Note: the PDK is modified. The flow below ran on IHP SG13G2 with a modified .lib file, in which the cells' delays, pin capacitances and power were randomly rescaled. The results are therefore not those of the original IHP SG13G2. The other PDK files (.lef, .gds, wire RC) are unchanged.

--- src/rtl/if_pc_stage_if.sv ---
// rtl/if_pc_stage_if.sv - fetch-stage bundle: redirect/stall controls, ROM port and IF/ID outputs
interface if_pc_stage_if;
  logic        stall_i;
  logic        redirect_i;
  logic [1:0]  npc_sel_i;
  logic [31:0] pc4_i;
  logic [31:0] pcimm_i;
  logic [31:0] immra_i;
  logic [31:0] inst_i;
  logic [31:0] irom_addr_o;
  logic [31:0] id_pc_o;
  logic [31:0] id_pc4_o;
  logic [31:0] id_inst_o;
  logic        id_valid_o;
  logic        misalign_o;
  logic [15:0] redirect_cnt_o;

  // Pipeline/ROM side: drives controls and instruction data, observes IF/ID.
  modport master (
    output stall_i, redirect_i, npc_sel_i, pc4_i, pcimm_i, immra_i, inst_i,
    input  irom_addr_o, id_pc_o, id_pc4_o, id_inst_o, id_valid_o, misalign_o, redirect_cnt_o
  );

  // Fetch stage side.
  modport slave (
    input  stall_i, redirect_i, npc_sel_i, pc4_i, pcimm_i, immra_i, inst_i,
    output irom_addr_o, id_pc_o, id_pc4_o, id_inst_o, id_valid_o, misalign_o, redirect_cnt_o
  );
endinterface

--- src/rtl/if_pc_stage.sv ---
// rtl/if_pc_stage.sv - miniRV PC register and IF/ID pipeline register with EX redirect and stall
module if_pc_stage #(
  parameter logic [31:0] RESET_PC = 32'h0000_0000,
  parameter logic [31:0] NOP_INST = 32'h0000_0013
) (
  input logic            clk_i,
  input logic            rst_i,
  if_pc_stage_if.slave   bus
);

  logic [31:0] pc_q,       pc_d;
  logic [31:0] id_pc_q,    id_pc_d;
  logic [31:0] id_pc4_q,   id_pc4_d;
  logic [31:0] id_inst_q,  id_inst_d;
  logic        id_valid_q, id_valid_d;
  logic        misalign_q, misalign_d;
  logic [15:0] cnt_q,      cnt_d;

  logic [31:0] tgt;
  logic [31:0] pc_plus4;

  // Sequential fetch increment wraps naturally modulo 2^32.
  assign pc_plus4 = pc_q + 32'd4;

  always_comb begin
    tgt = bus.pc4_i;
    case (bus.npc_sel_i)
      2'b01:   tgt = bus.pcimm_i;
      2'b10:   tgt = bus.immra_i & ~32'd1;
      default: tgt = bus.pc4_i;
    endcase
  end

  always_comb begin
    pc_d       = pc_q;
    id_pc_d    = id_pc_q;
    id_pc4_d   = id_pc4_q;
    id_inst_d  = id_inst_q;
    id_valid_d = id_valid_q;
    misalign_d = misalign_q;
    cnt_d      = cnt_q;
    if (bus.redirect_i) begin
      // Redirect beats stall: the wrong-path fetch becomes a bubble.
      pc_d       = tgt;
      id_pc_d    = 32'd0;
      id_pc4_d   = 32'd0;
      id_inst_d  = NOP_INST;
      id_valid_d = 1'b0;
      if (tgt[1:0] != 2'b00) misalign_d = 1'b1;
      if (cnt_q != 16'hFFFF) cnt_d = cnt_q + 16'd1;
    end else if (!bus.stall_i) begin
      pc_d       = pc_plus4;
      id_pc_d    = pc_q;
      id_pc4_d   = pc_plus4;
      id_inst_d  = bus.inst_i;
      id_valid_d = 1'b1;
    end
  end

  always_ff @(posedge clk_i) begin
    if (rst_i) begin
      pc_q       <= RESET_PC;
      id_pc_q    <= 32'd0;
      id_pc4_q   <= 32'd0;
      id_inst_q  <= NOP_INST;
      id_valid_q <= 1'b0;
      misalign_q <= 1'b0;
      cnt_q      <= 16'd0;
    end else begin
      pc_q       <= pc_d;
      id_pc_q    <= id_pc_d;
      id_pc4_q   <= id_pc4_d;
      id_inst_q  <= id_inst_d;
      id_valid_q <= id_valid_d;
      misalign_q <= misalign_d;
      cnt_q      <= cnt_d;
    end
  end

  assign bus.irom_addr_o    = pc_q;
  assign bus.id_pc_o        = id_pc_q;
  assign bus.id_pc4_o       = id_pc4_q;
  assign bus.id_inst_o      = id_inst_q;
  assign bus.id_valid_o     = id_valid_q;
  assign bus.misalign_o     = misalign_q;
  assign bus.redirect_cnt_o = cnt_q;

endmodule

--- src/flat_wrapper.sv ---
// flat-port wrapper written by rule: the top's interface ports become plain ports
module if_pc_stage_flat 
#(
  parameter logic [31:0] RESET_PC = 32'h0000_0000,
  parameter logic [31:0] NOP_INST = 32'h0000_0013
)
  (clk_i, rst_i, bus_stall_i, bus_redirect_i, bus_npc_sel_i, bus_pc4_i, bus_pcimm_i, bus_immra_i, bus_inst_i, bus_irom_addr_o, bus_id_pc_o, bus_id_pc4_o, bus_id_inst_o, bus_id_valid_o, bus_misalign_o, bus_redirect_cnt_o);
  if_pc_stage_if bus_i ();
  input logic clk_i;
  input logic rst_i;
  input wire logic [$bits(bus_i.stall_i)-1:0] bus_stall_i;
  input wire logic [$bits(bus_i.redirect_i)-1:0] bus_redirect_i;
  input wire logic [$bits(bus_i.npc_sel_i)-1:0] bus_npc_sel_i;
  input wire logic [$bits(bus_i.pc4_i)-1:0] bus_pc4_i;
  input wire logic [$bits(bus_i.pcimm_i)-1:0] bus_pcimm_i;
  input wire logic [$bits(bus_i.immra_i)-1:0] bus_immra_i;
  input wire logic [$bits(bus_i.inst_i)-1:0] bus_inst_i;
  output wire logic [$bits(bus_i.irom_addr_o)-1:0] bus_irom_addr_o;
  output wire logic [$bits(bus_i.id_pc_o)-1:0] bus_id_pc_o;
  output wire logic [$bits(bus_i.id_pc4_o)-1:0] bus_id_pc4_o;
  output wire logic [$bits(bus_i.id_inst_o)-1:0] bus_id_inst_o;
  output wire logic [$bits(bus_i.id_valid_o)-1:0] bus_id_valid_o;
  output wire logic [$bits(bus_i.misalign_o)-1:0] bus_misalign_o;
  output wire logic [$bits(bus_i.redirect_cnt_o)-1:0] bus_redirect_cnt_o;
  assign bus_i.stall_i = bus_stall_i;
  assign bus_i.redirect_i = bus_redirect_i;
  assign bus_i.npc_sel_i = bus_npc_sel_i;
  assign bus_i.pc4_i = bus_pc4_i;
  assign bus_i.pcimm_i = bus_pcimm_i;
  assign bus_i.immra_i = bus_immra_i;
  assign bus_i.inst_i = bus_inst_i;
  assign bus_irom_addr_o = bus_i.irom_addr_o;
  assign bus_id_pc_o = bus_i.id_pc_o;
  assign bus_id_pc4_o = bus_i.id_pc4_o;
  assign bus_id_inst_o = bus_i.id_inst_o;
  assign bus_id_valid_o = bus_i.id_valid_o;
  assign bus_misalign_o = bus_i.misalign_o;
  assign bus_redirect_cnt_o = bus_i.redirect_cnt_o;
  if_pc_stage #(.RESET_PC(RESET_PC), .NOP_INST(NOP_INST)) u_core (.clk_i(clk_i), .rst_i(rst_i), .bus(bus_i));
endmodule
--- config.mk ---
export PLATFORM = ihp-sg13g2
export DESIGN_NAME = if_pc_stage_flat
export DESIGN_NICKNAME = d
export VERILOG_FILES = /design/src/rtl/if_pc_stage_if.sv /design/src/rtl/if_pc_stage.sv /design/src/flat_wrapper.sv
export SDC_FILE = /design/constraint.sdc
export NUM_CORES = 1
export LEC_CHECK = 0
export ABC_CLOCK_PERIOD_IN_PS = 800
export CORE_MARGIN = 35
export CORE_UTILIZATION = 30
export DETAILED_ROUTE_END_ITERATION = 12
export DONT_BUFFER_PORTS = 1
export LIB_FILES = /design/modified/sg13g2_stdcell_typ_1p20V_25C.lib
export PLACE_DENSITY = 0.5
export SLEW_MARGIN = 20
export SYNTH_ARGS = -nofsm -noshare
export SYNTH_HDL_FRONTEND = slang
export SYNTH_SLANG_ARGS = --single-unit
--- constraint.sdc ---
create_clock -name clk_i -period 0.8 [get_ports clk_i]
set_input_delay 0.04 -clock clk_i [delete_from_list [all_inputs] [get_ports clk_i]]
set_output_delay 0.04 -clock clk_i [all_outputs]
set_load 0.02 [all_outputs]
--- ihp-sg13g2_excerpts/config.mk ---
# Some lines of ihp-sg13g2/config.mk
# A value set with ?= is a default, which the design's own settings replace.
export DONT_USE_CELLS += \
sg13g2_lgcp_1 \
sg13g2_sighold \
sg13g2_slgcp_1 \
sg13g2_dfrbp_2
export IO_PLACER_V ?= Metal2
export IO_PLACER_H ?= Metal3
export MIN_ROUTING_LAYER    ?= Metal2
export MAX_ROUTING_LAYER    ?= Metal5
--- ihp-sg13g2_excerpts/tech.lef ---
# Some lines of ihp-sg13g2/lef/sg13g2_tech.lef
LAYER Metal1
  TYPE ROUTING ;
  DIRECTION HORIZONTAL ;
  PITCH 0.42 ;
  WIDTH 0.16 ;
END Metal1
LAYER Metal2
  TYPE ROUTING ;
  DIRECTION VERTICAL ;
  PITCH 0.48 ;
  WIDTH 0.20 ;
END Metal2
LAYER Metal3
  TYPE ROUTING ;
  DIRECTION HORIZONTAL ;
  PITCH 0.42 ;
  WIDTH 0.20 ;
END Metal3
LAYER Metal4
  TYPE ROUTING ;
  DIRECTION VERTICAL ;
  PITCH 0.48 ;
  WIDTH 0.20 ;
END Metal4
LAYER Metal5
  TYPE ROUTING ;
  DIRECTION HORIZONTAL ;
  PITCH 0.42 ;
  WIDTH 0.20 ;
END Metal5
# Some lines of ihp-sg13g2/lef/sg13g2_stdcell.lef
SITE CoreSite
  CLASS CORE ;
  SIZE 0.48 BY 3.78 ;
END CoreSite
--- ihp-sg13g2_excerpts/setRC.tcl ---
# Some lines of ihp-sg13g2/setRC.tcl
# Resistance in kohm and capacitance in pF, per um of wire. Final timing uses extracted values instead.
set_layer_rc -layer Metal2 -resistance 2.53519E-03 -capacitance 1.69121E-04
set_layer_rc -layer Metal3 -resistance 1.54329E-03 -capacitance 1.82832E-04
set_layer_rc -layer Metal4 -resistance 6.31424E-04 -capacitance 1.66454E-04
set_layer_rc -layer Metal5 -resistance 6.84051E-04 -capacitance 8.57431E-05
set_wire_rc -signal -resistance 2.07259E-03 -capacitance 1.73072E-04
set_wire_rc -clock -resistance 2.48603E-03 -capacitance 1.44812E-04
--- ihp-sg13g2_excerpts/modified/cells.lib ---
/* modified .lib: these are not the original PDK's values */
/* An excerpt, not the whole library; the values are the modified ones that the flow read. It holds,
   for a selection of cell families, the type with the most instances after synthesis of the first
   run. It also covers part of the worst setup path after layout of the first run. Delay tables are
   given for some arcs of that path, cut to the rows and columns near its slews and loads. Of an
   arc's conditions, only those that set its delay on the path are kept. Further tables are
   examples, with their first few index points only. Other cells, attributes and tables are omitted.
   */
/* /design/modified/sg13g2_stdcell_typ_1p20V_25C.lib (modified) */
library (sg13g2_stdcell_typ_1p20V_25C) {
  delay_model : table_lookup;
  capacitive_load_unit (1,pf);
  leakage_power_unit : "1pW";
  time_unit : "1ns";
  voltage_unit : "1V";
  nom_voltage : 1.2;
  power_lut_template (POWER_7x7ds1) {
    variable_1 : input_transition_time;
    variable_2 : total_output_net_capacitance;
  }
  lu_table_template (TIMING_DELAY_7x7ds1) {
    variable_1 : input_net_transition;
    variable_2 : total_output_net_capacitance;
  }
  power_lut_template (passive_POWER_7x1ds1) {
    variable_1 : input_transition_time;
  }
  cell (sg13g2_a21oi_1) {
    area : 9.072;
    cell_leakage_power : 161.413;
    pin (Y) {
      direction : "output";
      function : "!((A1*A2)+B1)";
      timing () {
        related_pin : "B1";
        timing_sense : negative_unate;
        timing_type : combinational;
        when : "(A1 * !A2)";
        cell_rise (TIMING_DELAY_7x7ds1) {
          index_1 ("0.0186, 0.0966");
          index_2 ("0.001, 0.0234, 0.039");
          values ( \
            "0.0411542, 0.16543, 0.249668", \
            "0.066471, 0.198201, 0.282669" \
          );
        }
      }
    }
    pin (A1) {
      direction : "input";
      capacitance : 0.00271253;
    }
    pin (A2) {
      direction : "input";
      capacitance : 0.00274454;
    }
    pin (B1) {
      direction : "input";
      capacitance : 0.00259046;
    }
  }
  cell (sg13g2_and2_1) {
    area : 9.072;
    cell_leakage_power : 265.587;
    pin (X) {
      direction : "output";
      function : "(A*B)";
      timing () {
        related_pin : "A";
        timing_sense : positive_unate;
        timing_type : combinational;
        cell_rise (TIMING_DELAY_7x7ds1) {
          index_1 ("0.0186, 0.0966");
          index_2 ("0.001, 0.0234, 0.039");
          values ( \
            "0.0351377, 0.0715935, 0.0947561", \
            "0.0521982, 0.0891699, 0.112292" \
          );
        }
      }
    }
    pin (A) {
      direction : "input";
      capacitance : 0.00241543;
    }
    pin (B) {
      direction : "input";
      capacitance : 0.00240931;
    }
  }
  cell (sg13g2_buf_1) {
    area : 7.2576;
    cell_leakage_power : 102.595;
    pin (X) {
      direction : "output";
      function : "A";
      timing () {
        related_pin : "A";
        timing_sense : positive_unate;
        timing_type : combinational;
        cell_rise (TIMING_DELAY_7x7ds1) {
          index_1 ("0.0186, 0.0966");
          index_2 ("0.0234, 0.039, 0.0648, 0.108");
          values ( \
            "0.0772611, 0.106457, 0.154649, 0.235149", \
            "0.0999828, 0.129226, 0.177342, 0.257966" \
          );
        }
      }
    }
    pin (A) {
      direction : "input";
      capacitance : 0.00156174;
    }
  }
  cell (sg13g2_dfrbpq_1) {
    area : 48.9888;
    cell_leakage_power : 714.722;
    pin (Q) {
      direction : "output";
      function : "IQ";
      timing () {
        related_pin : "CLK";
        timing_sense : non_unate;
        timing_type : rising_edge;
        cell_rise (TIMING_DELAY_7x7ds1) {
          index_1 ("0.0186, 0.0966");
          index_2 ("0.001, 0.0234, 0.039");
          values ( \
            "0.0844085, 0.11964, 0.143031", \
            "0.104697, 0.140239, 0.163692" \
          );
        }
      }
    }
    pin (CLK) {
      direction : "input";
      capacitance : 0.00207726;
      internal_power () {
        rise_power (passive_POWER_7x1ds1) {
          index_1 ("0.0186, 0.0966, 0.174");
          values ( \
            "0.00905838, 0.00874161, 0.00876326" \
          );
        }
      }
    }
    pin (D) {
      direction : "input";
      capacitance : 0.00106471;
    }
    pin (RESET_B) {
      direction : "input";
      capacitance : 0.00381499;
    }
    ff (IQ,IQN) {
      clear : "RESET_B'";
      clocked_on : "CLK";
      next_state : "D";
    }
  }
  cell (sg13g2_inv_1) {
    area : 5.4432;
    cell_leakage_power : 80.0141;
    pin (Y) {
      direction : "output";
      function : "!(A)";
      timing () {
        related_pin : "A";
        timing_sense : negative_unate;
        timing_type : combinational;
        cell_rise (TIMING_DELAY_7x7ds1) {
          index_1 ("0.0186, 0.0966, 0.174");
          index_2 ("0.001, 0.0234, 0.039");
          values ( \
            "0.0135727, 0.056032, 0.0845704", \
            "0.02629, 0.0840701, 0.113746", \
            "0.0326431, 0.10628, 0.139416" \
          );
        }
      }
    }
    pin (A) {
      direction : "input";
      capacitance : 0.00217926;
    }
  }
  cell (sg13g2_mux2_1) {
    area : 18.144;
    cell_leakage_power : 403.996;
    pin (X) {
      direction : "output";
      function : "(!S*A0)+(S*A1)";
      timing () {
        related_pin : "A0";
        timing_sense : positive_unate;
        timing_type : combinational;
        cell_rise (TIMING_DELAY_7x7ds1) {
          index_1 ("0.0186, 0.0966");
          index_2 ("0.001, 0.0234");
          values ( \
            "0.049768, 0.0942547", \
            "0.0721395, 0.116836" \
          );
        }
      }
      internal_power () {
        related_pin : "S";
        rise_power (POWER_7x7ds1) {
          index_1 ("0.0186, 0.0966");
          index_2 ("0.001, 0.0234");
          values ( \
            "0.0087137, 0.00907908", \
            "0.00862601, 0.00897286" \
          );
        }
      }
    }
    pin (A0) {
      direction : "input";
      capacitance : 0.00222444;
    }
    pin (A1) {
      direction : "input";
      capacitance : 0.00230769;
    }
    pin (S) {
      direction : "input";
      capacitance : 0.00404025;
    }
  }
  cell (sg13g2_nand2_1) {
    area : 7.2576;
    cell_leakage_power : 88.5577;
    pin (Y) {
      direction : "output";
      function : "!(A*B)";
      timing () {
        related_pin : "A";
        timing_sense : negative_unate;
        timing_type : combinational;
        cell_rise (TIMING_DELAY_7x7ds1) {
          index_1 ("0.0186, 0.0966");
          index_2 ("0.001, 0.0234");
          values ( \
            "0.0134036, 0.0512476", \
            "0.0257863, 0.0764127" \
          );
        }
      }
      internal_power () {
        related_pin : "B";
        rise_power (POWER_7x7ds1) {
          index_1 ("0.0186, 0.0966, 0.174");
          index_2 ("0.001, 0.0234");
          values ( \
            "0.00136189, 0.00146489", \
            "0.00125538, 0.00136985", \
            "0.0013366, 0.0013268" \
          );
        }
      }
    }
    pin (A) {
      direction : "input";
      capacitance : 0.00210673;
    }
    pin (B) {
      direction : "input";
      capacitance : 0.00217403;
    }
  }
  cell (sg13g2_nor2_1) {
    area : 7.2576;
    pin (Y) {
      direction : "output";
      function : "!(A+B)";
      timing () {
        related_pin : "B";
        timing_sense : negative_unate;
        timing_type : combinational;
        cell_fall (TIMING_DELAY_7x7ds1) {
          index_1 ("0.0186, 0.0966");
          index_2 ("0.001, 0.0234, 0.039");
          values ( \
            "0.0118469, 0.0398199, 0.0584339", \
            "0.0233261, 0.0646817, 0.0848831" \
          );
        }
      }
    }
    pin (A) {
      direction : "input";
      capacitance : 0.00264539;
    }
    pin (B) {
      direction : "input";
      capacitance : 0.00253958;
    }
  }
  cell (sg13g2_nor3_1) {
    area : 9.072;
    cell_leakage_power : 189.217;
    pin (Y) {
      direction : "output";
      function : "!(A+B+C)";
    }
    pin (A) {
      direction : "input";
      capacitance : 0.00261955;
    }
    pin (B) {
      direction : "input";
      capacitance : 0.00262937;
    }
    pin (C) {
      direction : "input";
      capacitance : 0.00252192;
    }
  }
  cell (sg13g2_o21ai_1) {
    area : 9.072;
    cell_leakage_power : 135.505;
    pin (Y) {
      direction : "output";
      function : "!((A1+A2)*B1)";
      timing () {
        related_pin : "A1";
        timing_sense : negative_unate;
        timing_type : combinational;
        cell_rise (TIMING_DELAY_7x7ds1) {
          index_1 ("0.0186, 0.0966, 0.174");
          index_2 ("0.001, 0.0234, 0.039");
          values ( \
            "0.0501311, 0.16772, 0.248238", \
            "0.0715112, 0.192024, 0.272754", \
            "0.085413, 0.212824, 0.293849" \
          );
        }
      }
    }
    pin (A1) {
      direction : "input";
      capacitance : 0.00310183;
    }
    pin (A2) {
      direction : "input";
      capacitance : 0.00307335;
    }
    pin (B1) {
      direction : "input";
      capacitance : 0.00295286;
    }
  }
  cell (sg13g2_or2_1) {
    area : 9.072;
    cell_leakage_power : 116.044;
    pin (X) {
      direction : "output";
      function : "(A+B)";
      timing () {
        related_pin : "A";
        timing_sense : positive_unate;
        timing_type : combinational;
        cell_rise (TIMING_DELAY_7x7ds1) {
          index_1 ("0.0186, 0.0966");
          index_2 ("0.001, 0.0234");
          values ( \
            "0.0383294, 0.0831919", \
            "0.0636007, 0.108819" \
          );
        }
      }
    }
    pin (A) {
      direction : "input";
      capacitance : 0.00209844;
    }
    pin (B) {
      direction : "input";
      capacitance : 0.00195255;
    }
  }
  cell (sg13g2_tiehi) {
    area : 7.2576;
    cell_leakage_power : 77.8086;
    pin (L_HI) {
      direction : "output";
      function : "1";
    }
  }
  cell (sg13g2_xnor2_1) {
    area : 14.5152;
    cell_leakage_power : 192.819;
    pin (Y) {
      direction : "output";
      function : "!(A^B)";
      timing () {
        related_pin : "A";
        timing_sense : non_unate;
        timing_type : combinational;
        cell_rise (TIMING_DELAY_7x7ds1) {
          index_1 ("0.0186, 0.0966");
          index_2 ("0.001, 0.0234");
          values ( \
            "0.0299179, 0.102528", \
            "0.0450658, 0.120221" \
          );
        }
      }
    }
    pin (A) {
      direction : "input";
      capacitance : 0.00393525;
    }
    pin (B) {
      direction : "input";
      capacitance : 0.00356182;
    }
  }
}
# results with the modified .lib
-- Cells and area after synthesis of the first run, for the excerpt's cell types
- cells by type (cell ; count ; area (um2)):
    nand2_1 ; 158 ; 1146.7
    dfrbpq_1 ; 144 ; 7054.4
    a21oi_1 ; 103 ; 934.4
    mux2_1 ; 102 ; 1850.7
    buf_1 ; 74 ; 537.1
    nor3_1 ; 59 ; 535.2
    o21ai_1 ; 54 ; 489.9
    nor2_1 ; 35 ; 254.0
    inv_1 ; 20 ; 108.9
    and2_1 ; 17 ; 154.2
    or2_1 ; 15 ; 136.1
    xnor2_1 ; 12 ; 174.2
    tiehi ; 1 ; 7.3
    other types (19) ; 240 ; 2710.4
    all cells ; 1034 ; 16093.4

-- Cell delays on the worst setup path of the routed design of the first run
With extracted wires. A load is pins plus wire; the timer also models wire resistance, so a delay can differ from the table's value at that load.
- kind: reg-to-reg
- clock arrival at the launching flip-flop: 0.2013 ns
- arc by arc (cell ; pins ; transitions ; input wire delay (ns) ; input transition (ns) ; load capacitance (pF) ; arc delay (ns) ; output arrival (ns)):
    dfrbpq_1 ; CLK -> Q ; rise -> rise ; 0.0000 ; 0.0169 ; 0.0065 ; 0.0926 ; 0.2939
    buf_1 ; A -> X ; rise -> rise ; 0.0000 ; 0.0199 ; 0.0475 ; 0.1223 ; 0.4162
    nor2b_1 ; B_N -> Y ; rise -> rise ; 0.0001 ; 0.1329 ; 0.0185 ; 0.1178 ; 0.5341
    nor3_1 ; B -> Y ; rise -> fall ; 0.0001 ; 0.0934 ; 0.0023 ; 0.0314 ; 0.5657
    dlygate4sd3_1 ; A -> X ; fall -> fall ; 0.0000 ; 0.0186 ; 0.0038 ; 0.2470 ; 0.8127
    a21oi_1 ; B1 -> Y ; fall -> rise ; 0.0000 ; 0.0262 ; 0.0032 ; 0.0561 ; 0.8688
    nor2_1 ; B -> Y ; rise -> fall ; 0.0000 ; 0.0502 ; 0.0023 ; 0.0185 ; 0.8873
- arrival time: 0.8873 ns
- data required time: 0.9402 ns
- path slack: 0.0529 ns

# results with the modified .lib
==> flow_results.org, run 1 <==
** Floorplan
- Placement row count :: 60
- The die covers about 91000 µm².
- Tap Cells :: 0
- Top Ports :: 280
- Once the floorplan was initialized, standard cells occupied between 30% and 40% of the core.
- Die span in y :: approximately 300 µm
- Area of the core region :: ~52000 µm²
- The die is between 300 and 400 µm wide.

** Timing
- Worst-margin pin slew :: 207.4 ps
- The final-report max-slew violation count was 0.
- Hold Slack :: -54.20 ps
- Total negative slack for setup checks :: 0 ps
- Headroom to the max-slew limit came out at between 90% and 100%.
- On the final layout, the worst clock skew is 7.644 ps.
- Based on the critical path, the design can be clocked at up to around 1300 MHz.
- Setup violations remaining at the end of the flow were counted as 0.
- The number of max-fanout violations in the final report was 1.
- The final critical path takes up just over 90% of the cycle.
- Final min period :: approximately 750 ps
- Hold Violations, Final :: 36
- Setup repair after global routing missed its margin :: false

** Synth
- Number of synthesized register bits :: around 140
- Proportion of synthesized chip area in sequential cells :: between 40% and 50%
- For this run, the number of Yosys warnings is 1.
- Post-Syn Instances :: roughly 1000
- Top_reg_cell synth :: dfrbpq_1
- Average instance area after synthesis :: 15.56 µm²
- The synthesized netlist occupies a cell area of around 16000 µm².
- After synthesis, the netlist uses 32 different library cells.

** Worst setup path
- Arrival time at the worst endpoint :: roughly 890 ps
- Setup Crit Path Kind :: flip-flop to flip-flop
- Critical Path End Type :: flip-flop
- CP Launch Type :: flip-flop
- The critical path starts at u_core.bus.irom_addr_o[2]$_SDFFE_PP0P_.
- Crit Path Max Fanout :: 6
- Worst path cell trace :: buf_1 -> nor2b_1 -> nor3_1 -> dlygate4sd3_1 -> a21oi_1 -> nor2_1
- The worst register-to-register path begins at u_core.bus.irom_addr_o[2]$_SDFFE_PP0P_.
- For the worst setup path, the data required time is about 940 ps.
- The largest individual stage delay along the critical path comes from the cell dlygate4sd3_1.
- The largest single stage delay on the critical path is ~250 ps.

** Final layout
- Counting the fill cells in the layout gives 3382.
- Area taken by multi-input logic gates :: between 7000 and 8000 µm²
- Relative to the synthesized area, the layout overhead comes to 22.05%.
- Share of cells above drive strength 1 :: about 5.3%
- Sequential standard cell area :: 7054 µm²
- The library cell used most frequently in the layout, excluding fill and tap cells, is nand2_1.
- Leaving out fill and tap cells, the most frequent cells in the layout are 158 x nand2_1, 144 x dfrbpq_1, 144 x tiehi.
- 0 antenna diodes ended up in the layout.
- The net count of the finished layout is 1436.

** Clock network
- Number of sinks on the clock net :: ~140
- The later pin in the worst-skew pair is clocked with a latency of ~210 ps.
- In this run the deepest clock path goes through 3 buffers.
- CTS built an H-tree with a depth of 5.
- Post-CTS timing repair inserted 0 buffers for setup.
- Number of CTS-inserted buffers :: 49
- Clock root buffer :: buf_8
- TritonCTS clock tree :: done
- Clock-pin slew was measured on the worst setup and hold paths at 20 ps.

** Outcome
- Violations in the final reports :: negative hold slack, max-fanout violations
- The flow ran to the end, but the final reports show violations.

** Detailed routing
- The pre-antenna-repair detailed-routing pass consisted of 4 iterations.
- In this run the remaining antenna-violating nets after routing total 0.
- After detailed routing, the total wire length is slightly below 50000 µm.
- Starting DRT DRC Count :: between 300 and 400
- Via count normalized by instance count :: around 6
- Dividing the detail-routed wire length by the instance count gives between 30 and 40 µm.
- Number of remaining DRC errors :: 0
- The final route contains between 7000 and 8000 vias.

** Global route
- Antenna violations before repair :: 0
- Global routing usage summed across all routing layers :: between 6 and 7%
- Summed over all layers, the global routing overflow is 0.
- Wire length of the first global-routing pass :: roughly 68000 µm
- The number of global-route vias before repair was a little over 8000.
- Entering global routing, the biggest net connects 94 pins.

** Pwr
- Per report_power, the clock group accounts for roughly two fifths of the total.
- Pwr/cell area :: 875.3 nW/µm²
- The share of total power dissipated in combinational logic is around 8.1%.
- IR analysis of the VDD net gives a maximum drop of approximately 0.017 V.
- Internal power comes to 13.82 mW.
- Net switching fraction of the power :: roughly 20%
- Cell leakage power :: ~2900 nW
- The design draws 17.19 mW.
- Sw Pwr :: 3.370 mW
- Sequential cells account for 50.0% of the total power.

** Placed design
- The wire-length estimate of the detail-placed layout is approximately 38000 µm.
- GPL Wtd Cong :: 0.5687
- The count of buffers added on input and output ports is 0.

** Worst hold path
- Worst Min Path Start :: bus_stall_i
- The min-delay analysis places its worst path in the category input port to flip-flop.

** Run
- The tool flagged a number of max-cap violations equal to 0.
==> cell usage after synthesis, types with 15 or more instances <==
master	instances	share of area, %
buf_4	15	1.4
buf_2	37	2.1
buf_1	74	3.3
and2_1	17	0.96
nand3_1	56	3.2
dfrbpq_1	144	44
a21oi_1	103	5.8
nand4_1	26	1.8
nand2_1	158	7.1
mux2_1	102	11
nor3_1	59	3.3
nor2_1	35	1.6
o21ai_1	54	3.0
nor4_1	21	1.4
or2_1	15	0.85
inv_1	20	0.68
==> sequential cells by signal (all words and copies together), names as in the netlist <==
| name | count |
|---|---|
| u_core.bus.irom_addr_o | 32 |
| u_core.bus.redirect_cnt_o | 16 |
| u_core.bus.id_valid_o | 1 |
| u_core.bus.id_pc_o | 30 |
| u_core.bus.misalign_o | 1 |
| u_core.bus.id_inst_o | 32 |
| u_core.bus.id_pc4_o | 32 |
==> repair_timing <==
action	4_1_cts	5_1_grt
hold buffers	72	1
endpoints found under the setup margin	0	26
endpoints found under the hold margin	79	1
gates resized for setup	0	2
==> layout make-up <==
| class | count | share of cell area [%] |
|---|---|---|
| multi-input cells | 735 | 38.93 |
| flip-flops and latches | 144 | 35.91 |
| repair buffers | 208 | 11.18 |
| clock buffers | 49 | 7.658 |
| tie cells | 144 | 5.321 |
| inverters | 20 | 0.5542 |
| clock inverters | 16 | 0.4434 |
==> power groups by stage <==
stage / clock network (mW) / logic (mW) / registers, mW
2_1_floorplan: 0 / 0.962 / 8.58
3_3_place_gp: 0 / 1.18 / 8.66
3_5_place_dp: 0 / 1.19 / 8.66
4_1_cts: 7.28 / 1.40 / 8.62
5_1_grt: 7.64 / 1.58 / 8.64
6_report: 7.20 / 1.40 / 8.60
==> logic make-up (layout without fill, tap and decap cells) <==
| logic type | after synthesis | after routing | synth area share [%] |
|---|---|---|---|
| flops | 144 | 144 | 43.83 |
| buf+inv | 154 | 293 | 8.625 |
| other cells | 1 | 144 | 0.04510 |
| xor+xnor | 14 | 14 | 1.263 |
| simple gates | 445 | 445 | 24.63 |
| mux | 102 | 102 | 11.50 |
| compound gates | 174 | 174 | 10.10 |
==> routing by layer <==
metal / GRT usage (%) / vias to the layer above / routed length [µm]
Metal5: 0 / - / 0
Metal3: 12.14 / 71 / 24130
Metal2: 16.02 / 3549 / 24690
Metal4: 0 / 0 / 476
Metal1: - / 4084 / -
==> through the flow <==
step | area (µm²) | hold slack, ps | utilization [%] | setup slack (ps) | instances
after global placement | 16790 | 105.4 | 32.00 | 63.58 | 1169
after CTS | 19560 | 0.9231 | 37.27 | 1.713 | 1306
after global routing | 19640 | 0.3847 | 37.43 | 0.007105 | 1316
after detailed placement | 16790 | 109.8 | 32.00 | 61.32 | 1169
after floorplan | 17130 | 105.0 | - | 103.2 | 1177
final | 19640 | -54.20 | 37.43 | 52.93 | 1316
==> critical path, delay by kind of cell, from the launching register on <==
kind                   cells  cell delay [ps]
AO/OA/AOI/OAI              1               60
AND/OR/NAND/NOR            3              170
buffers and inverters      2              370
flip-flops                 1               90
==> worst paths after layout <==
check | end | slack [ps] | depth (start not counted)
setup reg to reg | u_core.bus.irom_addr_o[2]$_SDFFE_PP0P_ | 50 | 6
hold reg to reg | u_core.bus.id_pc4_o[2]$_SDFFE_PP0N_ | 190 | 2
hold / removal | u_core.bus.id_pc_o[21]$_SDFFE_PP0N_ | -50 | 2
setup / recovery | u_core.bus.irom_addr_o[2]$_SDFFE_PP0P_ | 50 | 6
Power figures use the tool's default switching activity.
==> run 2: changes to the inputs <==
- ABC_CLOCK_PERIOD_IN_PS: 800 -> 900
- BUFFER_PORTS_ARGS: unset -> -buffer_cell sg13g2_buf_2
- DONT_BUFFER_PORTS: 1 -> unset
- PLACE_DENSITY: 0.5 -> 0.56
- clock period: 0.8 -> 0.9 ns (I/O delays scaled with it)
# results with the modified .lib
==> flow_results.org, run 2 (synthesized netlist as in run 1, its figures left out) <==
** Outcome
- The flow ran to the end, but the final reports show violations.
- Violations in the final reports :: max-fanout violations

** Final layout
- The finished cells cover 21570 µm².
- The final layout contains about 1700 nets.
- The library cell used most frequently in the layout, excluding fill and tap cells, is buf_2.
- Area taken by multi-input logic gates :: about 7600 µm²
- Most frequent cells in the layout :: 293 x buf_2, 158 x nand2_1, 144 x dfrbpq_1, 144 x tiehi, 128 x buf_1
- Share of cells above drive strength 1 :: between 20 and 25%
- Inserted Diodes :: 0
- Fillers :: 3349
- Sequential standard cell area :: a little over 7000 µm²
- Synthesis-to-layout area growth :: 34.02%

** Detailed routing
- Before antenna repair, the detailed router went through 4 iterations.
- Starting DRT DRC Count :: 355
- For this block, the routed nets add up to 49500 µm of wire.
- Dividing the detail-routed wire length by the instance count gives around 32 µm.
- Summing over every cut layer, the via total after detailed routing is between 8000 and 9000.
- Antenna viol nets, final :: 0
- Number of remaining DRC errors :: 0
- Via count normalized by instance count :: 5.517

** Worst setup path
- The worst setup path is of the flip-flop to flip-flop kind.
- CP Launch Type :: flip-flop
- At the worst endpoint, the required time is 1040 ps.
- For the worst setup path, the data arrival time is between 900 and 1000 ps.
- In this run the register-to-register setup slack is between 100 and 150 ps.
- Critical Path End Type :: flip-flop
- Of all nets on the critical path, the largest fanout is 7.

** Timing
- On the final layout, the worst hold slack is roughly 26 ps.
- The number of max-fanout violations in the final report is 1.
- The worst pin sits at a relative slew slack of between 90% and 100%.
- The final hold violation count is 0.
- Derived from the worst setup path, the maximum achievable clock frequency is 1258 MHz.
- Adding up every negative setup slack in the final design gives 0 ps.
- Setup repair after global routing left no endpoint under its margin.
- The worst path in the final design needs a cycle of just under 800 ps, including I/O delays and setup.
- Worst-margin pin slew :: 183.1 ps
- Final setup vio count :: 0
- Between clock sinks in the finished design, the worst skew comes to between 6 and 7 ps.
- The final-report max-slew violation count was 0.
- Final critical-path share of the clock period :: roughly 90%

** Clock network
- The number of hold buffers added after CTS was 33.
- Post-CTS Resized :: 0
- The later pin in the worst-skew pair is clocked with a latency of approximately 200 ps.
- Max Root-Sink Buffers :: 3
- The H-tree was split into 5 levels.
- Clock root buffer :: buf_8
- TritonCTS built the clock tree.
- Number of CTS-inserted buffers :: between 40 and 50
- After clock tree synthesis, the clock-pin slew on the worst setup and hold paths is 20 ps.
- Number of sinks on the clock net :: around 140
- Number of buffers inserted by post-CTS setup repair :: 0

** Global route
- Entering global routing, the biggest net connects 17 pins.
- The number of global-route vias before repair was about 9000.
- Overflow left after global routing :: 0
- Global routing usage summed across all routing layers :: 6.998%
- The number of antenna violations at the first check in global routing came to 0.
- Wire length of the first global-routing pass :: 70570 µm

** Floorplan
- In this run the horizontal extent of the chip is roughly 300 µm.
- Area of the core region :: between 50000 and 60000 µm²
- After floorplanning, the core was divided into 60 placement rows.
- Starting density of the core :: 30.67%
- The floorplan step defined a die boundary enclosing ~90000 µm².
- Die span in y :: between 300 and 400 µm
- Pin placement for this block handled between 200 and 300 I/O pins.
- Tap Cells :: 0

** Worst hold path
- Worst min-delay path category :: input port to flip-flop

** Pwr
- Combinational fraction of design power :: a little over a tenth
- For this design the ratio of total power to cell area is 718.9 nW/µm².
- Per report_power, the sequential group accounts for 48.5% of the total.
- Net switching fraction of the power :: about a fifth
- Relative contribution of the clock network to total power :: around two fifths
- Across the VDD grid, the largest voltage drop is 0.01521 V.
- Cell leakage power :: 2700 nW
- The analysis attributes to net switching a power of 3.055 mW.
- The internal power of the cells totals 12.45 mW.

** Placed design
- Instance area at placement :: a little under 20000 µm²
- Detailed placer's ending HPWL :: around 41000 µm
- GPL Wtd Cong :: roughly 0.57
- The count of buffers added on input and output ports is between 200 and 300.

** Run
- Max-cap violation count :: 0
[run 2: cell types whose count changed in the layout (fill, tap and decap cells not counted), sizes merged]
cell	delta
buf	+286
dlygate4sd3	-40
[run 2: path summary, 6_finish.rpt]
kind              cells after the start                              startpoint                                endpoint
setup / recovery                      6  u_core.bus.irom_addr_o[3]$_SDFFE_PP0P_    u_core.bus.id_pc4_o[20]$_SDFFE_PP0N_
setup reg to reg                      6  u_core.bus.irom_addr_o[3]$_SDFFE_PP0P_    u_core.bus.id_pc4_o[20]$_SDFFE_PP0N_
hold reg to reg                       2    u_core.bus.id_inst_o[0]$_SDFFE_PP1N_    u_core.bus.id_inst_o[0]$_SDFFE_PP1N_
hold / removal                        3                          bus_redirect_i  u_core.bus.irom_addr_o[2]$_SDFFE_PP0P_
[run 2: power groups by stage]
stage	combinational, mW	sequential, mW	clock, mW
3_3_place_gp	1.59	7.55	0
2_1_floorplan	0.855	7.63	0
4_1_cts	1.69	7.52	6.44
5_1_grt	1.86	7.54	6.75
3_5_place_dp	1.61	7.55	0
6_report	1.66	7.52	6.33
[run 2: routing by layer]
layer	track usage (%)	routed length, µm	part of all wire [%]
Metal3	12.06	23750	48
Metal4	0.03276	720	1.5
Metal5	0	1	0.0020
Metal2	16.27	25030	51
[run 2: stage by stage]
step	power, mW	cells	util, %	setup slack [ps]
finish	15.51	1562	41.11	105.3
CTS	15.64	1562	41.11	119.4
floorplan	8.482	1177	-	203.2
global placement	9.140	1464	37.05	131.8
global route	16.15	1562	41.11	54.37
detailed placement	9.161	1464	37.05	129.0
[run 2: worst max-delay path, cell delays in order, from the launching register on]
cell and delay (ps):
dfrbpq_1 90, nand3_1 150, or4_1 180, buf_1 70, buf_1 90, o21ai_1 80
a21oi_1 60
[run 2: layout make-up]
class / instances / area share, %
Inverter: 20 / 0.5047
Tie cell: 144 / 4.845
Clock buffer: 49 / 6.973
Timing Repair Buffer: 454 / 19.13
Sequential cell: 144 / 32.71
Clock inverter: 16 / 0.4038
Multi-Input combinational cell: 735 / 35.44
==> run 3: changes to the inputs <==
==> constraint.sdc (replaced) <==
create_clock -name clk_i -period 0.9 [get_ports clk_i]
set_input_delay 0.135 -clock clk_i [delete_from_list [all_inputs] [get_ports clk_i]]
set_output_delay 0.135 -clock clk_i [all_outputs]
set_load 0.02 [all_outputs]
# results with the modified .lib
==> flow_results.org, run 3 (synthesized netlist as in run 1, its figures left out) <==
** Clock network
- Number of sinks on the clock net :: about 140
- The clock passes through at most 3 buffers.
- Hold Buf Count CTS :: 0
- In this run, post-CTS repair resized a total of 0 instances.
- TritonCTS built the clock tree.
- CTS clock-pin slew for the worst setup and hold paths :: ~20 ps
- CTS placed an instance of buf_8 at the clock tree root.
- The H-tree was split into 5 levels.
- Number of CTS-inserted buffers :: 49
- Post-CTS timing repair inserted 0 buffers for setup.
- Latest clock arrival within the worst-skew pair :: ~200 ps

** Timing
- At the pin with the least slew margin, the transition time is between 150 and 200 ps.
- Measured against its own limit, the worst slew margin works out to 92.58%.
- Final worst clock skew :: between 3 and 4 ps
- Number of max-slew violations in the final report :: 0
- Derived from the worst setup path, the maximum achievable clock frequency is 1231 MHz.
- Setup repair after global routing left no endpoint under its margin.
- The number of max-fanout violations in the final report came to 1.
- Setup violations remaining at the end of the flow were counted as 0.
- Final min period :: between 800 and 900 ps
- Total negative slack for setup checks :: 0 ps
- Final critical-path share of the clock period :: approximately 90%
- Hold Violations, Final :: 0

** Global route
- Global routing usage summed across all routing layers :: between 6 and 7%
- Number of global-route vias before repair :: roughly 8900
- Entering global routing, the biggest net connects 17 pins.
- Antenna violations before repair :: 0
- After global routing the overflow that remains totals 0.
- Wire length of the first global-routing pass :: roughly 69000 µm

** Floorplan
- During tapcell insertion the tool placed 0 well taps.
- Placement row count :: 60
- Die W :: about 300 µm
- Starting density of the core :: 30.67%
- Measured along the y axis, the die boundary spans between 300 and 400 µm.
- The floorplan step defined a die boundary enclosing 90970 µm².
- In this run the count of I/O pins placed on the die edge is 280.
- Area of the core region :: 52470 µm²

** Worst setup path
- Critical Path End Type :: flip-flop
- Launch point of the critical path :: u_core.bus.irom_addr_o[2]$_SDFFE_PP0P_
- Crit Path Max Fanout :: 7
- Required time of the critical path :: between 1000 and 1500 ps
- In this run the critical register-to-register path is launched from u_core.bus.irom_addr_o[2]$_SDFFE_PP0P_.
- In this run the register-to-register setup slack is roughly 87 ps.
- The number of cells on the worst reg-to-reg path is 6.
- The worst register-to-register path ends at u_core.bus.id_pc4_o[20]$_SDFFE_PP0N_.
- The worst setup path is launched from a flip-flop.
- Worst setup endpoint :: u_core.bus.id_pc4_o[20]$_SDFFE_PP0N_
- Arrival time at the worst endpoint :: between 900 and 1000 ps
- Setup Crit Path Kind :: flip-flop to flip-flop

** Final layout
- The number of antenna diodes in the final layout is 0.
- Counting the fill cells in the layout gives 3420.
- In the final layout, the multi-input gates occupy ~7600 µm².
- Synthesis-to-layout area growth :: 30.94%
- Share of cells above drive strength 1 :: a little under a quarter
- Summing all flip-flop and latch instances after layout gives 7054 µm².
- The final layout contains about 1700 nets.
- Non-filler instance count after layout :: around 1500
- Leaving out fill and tap cells, the most frequent cell in the layout is buf_2.
- Most frequent cells in the layout :: 300 x buf_2, 158 x nand2_1, 144 x dfrbpq_1, 144 x tiehi, 125 x buf_1

** Pwr
- Summed over all cells, the static leakage comes to roughly 2700 nW.
- For this design the ratio of total power to cell area is between 700 and 800 nW/µm².
- The worst-case IR drop observed on VDD is around 0.022 V.
- Total power for the finished layout comes to approximately 15 mW.

** Placed design
- The wire-length estimate of the detail-placed layout is a little over 40000 µm.
- The congestion estimate from routability-driven global placement came to between 0.5 and 0.6.
- Total instance count after detailed placement :: about 1500
- I/O Buffers :: 278

** Detailed routing
- Dividing the detail-routed wire length by the instance count gives roughly 32 µm.
- In the routed design, unresolved DRC markers number 0.
- Starting DRT DRC Count :: about 350
- Count of TritonRoute iterations in the first routing pass :: 4
- The routed layout has about 8400 vias.
- After detailed routing, the total wire length is between 40000 and 50000 µm.
- In this run the remaining antenna-violating nets after routing total 0.
- Via count normalized by instance count :: about 5.5

** Outcome
- Status :: finished with violations
- The checks that failed: max-fanout violations.

** Worst hold path
- The worst hold path passes through 3 cells.
- Worst min-delay path category :: input port to flip-flop
- In this run the most critical hold path is launched from bus_inst_i[4].

** Run
- Across the run, the number of max-cap violations was 0.
[run 3: cell count changes in the layout (fill, tap and decap cells not counted)]
cell           before  now
buf_2             293  300
dlygate4sd3_1      33    0
buf_1             128  125
[run 3: worst min-delay path by stage]
stage,endpoint,slack (ps)
finish,u_core.bus.id_inst_o[4]$_SDFFE_PP1N_,40
global placement,u_core.bus.id_inst_o[6]$_SDFFE_PP0N_,160
floorplan,u_core.bus.id_pc4_o[0]$_SDFFE_PP0N_,160
global route,u_core.bus.id_inst_o[4]$_SDFFE_PP1N_,10
CTS,u_core.bus.id_inst_o[4]$_SDFFE_PP1N_,20
detailed placement,u_core.bus.id_pc4_o[2]$_SDFFE_PP0N_,160
[run 3: final cells by class]
class	count	area share, %
Sequential cell	144	33.48
Tie cell	144	4.960
Inverter	20	0.5166
Clock buffer	49	7.138
Multi-Input combinational cell	735	36.28
Timing Repair Buffer	425	17.22
Clock inverter	16	0.4133
[run 3: per-layer routing]
layer   share of wire (%)  wire length (µm)  track usage, %
Metal5                  0                 0               0
Metal4               0.74               364               0
Metal3                 48             23380           11.83
Metal2                 52             25260           16.22
[run 3: power breakdown]
group          total (mW)  internal (mW)  switching [mW]
clock network        6.35           4.35            2.00
registers            7.52           7.38           0.136
logic                1.59          0.663           0.927
[run 3: stage by stage]
stage | cell area (µm²) | util (%) | hold slack [ps] | setup slack, ps
6_report | 21070 | 40.16 | 39.69 | 87.35
5_1_grt | 21070 | 40.16 | 12.85 | 11.02
4_1_cts | 21070 | 40.16 | 16.62 | 93.82
3_5_place_dp | 19480 | 37.13 | 161.5 | 81.70
3_3_place_gp | 19480 | 37.13 | 160.1 | 93.08
2_1_floorplan | 17130 | - | 164.4 | 203.2
[run 3: critical path, stage by stage, from the launching register on]
cell and delay [ps]:
dfrbpq_1 120, nand3_1 130, or4_1 180, buf_1 80, buf_1 90, o21ai_1 80, a21oi_1 60
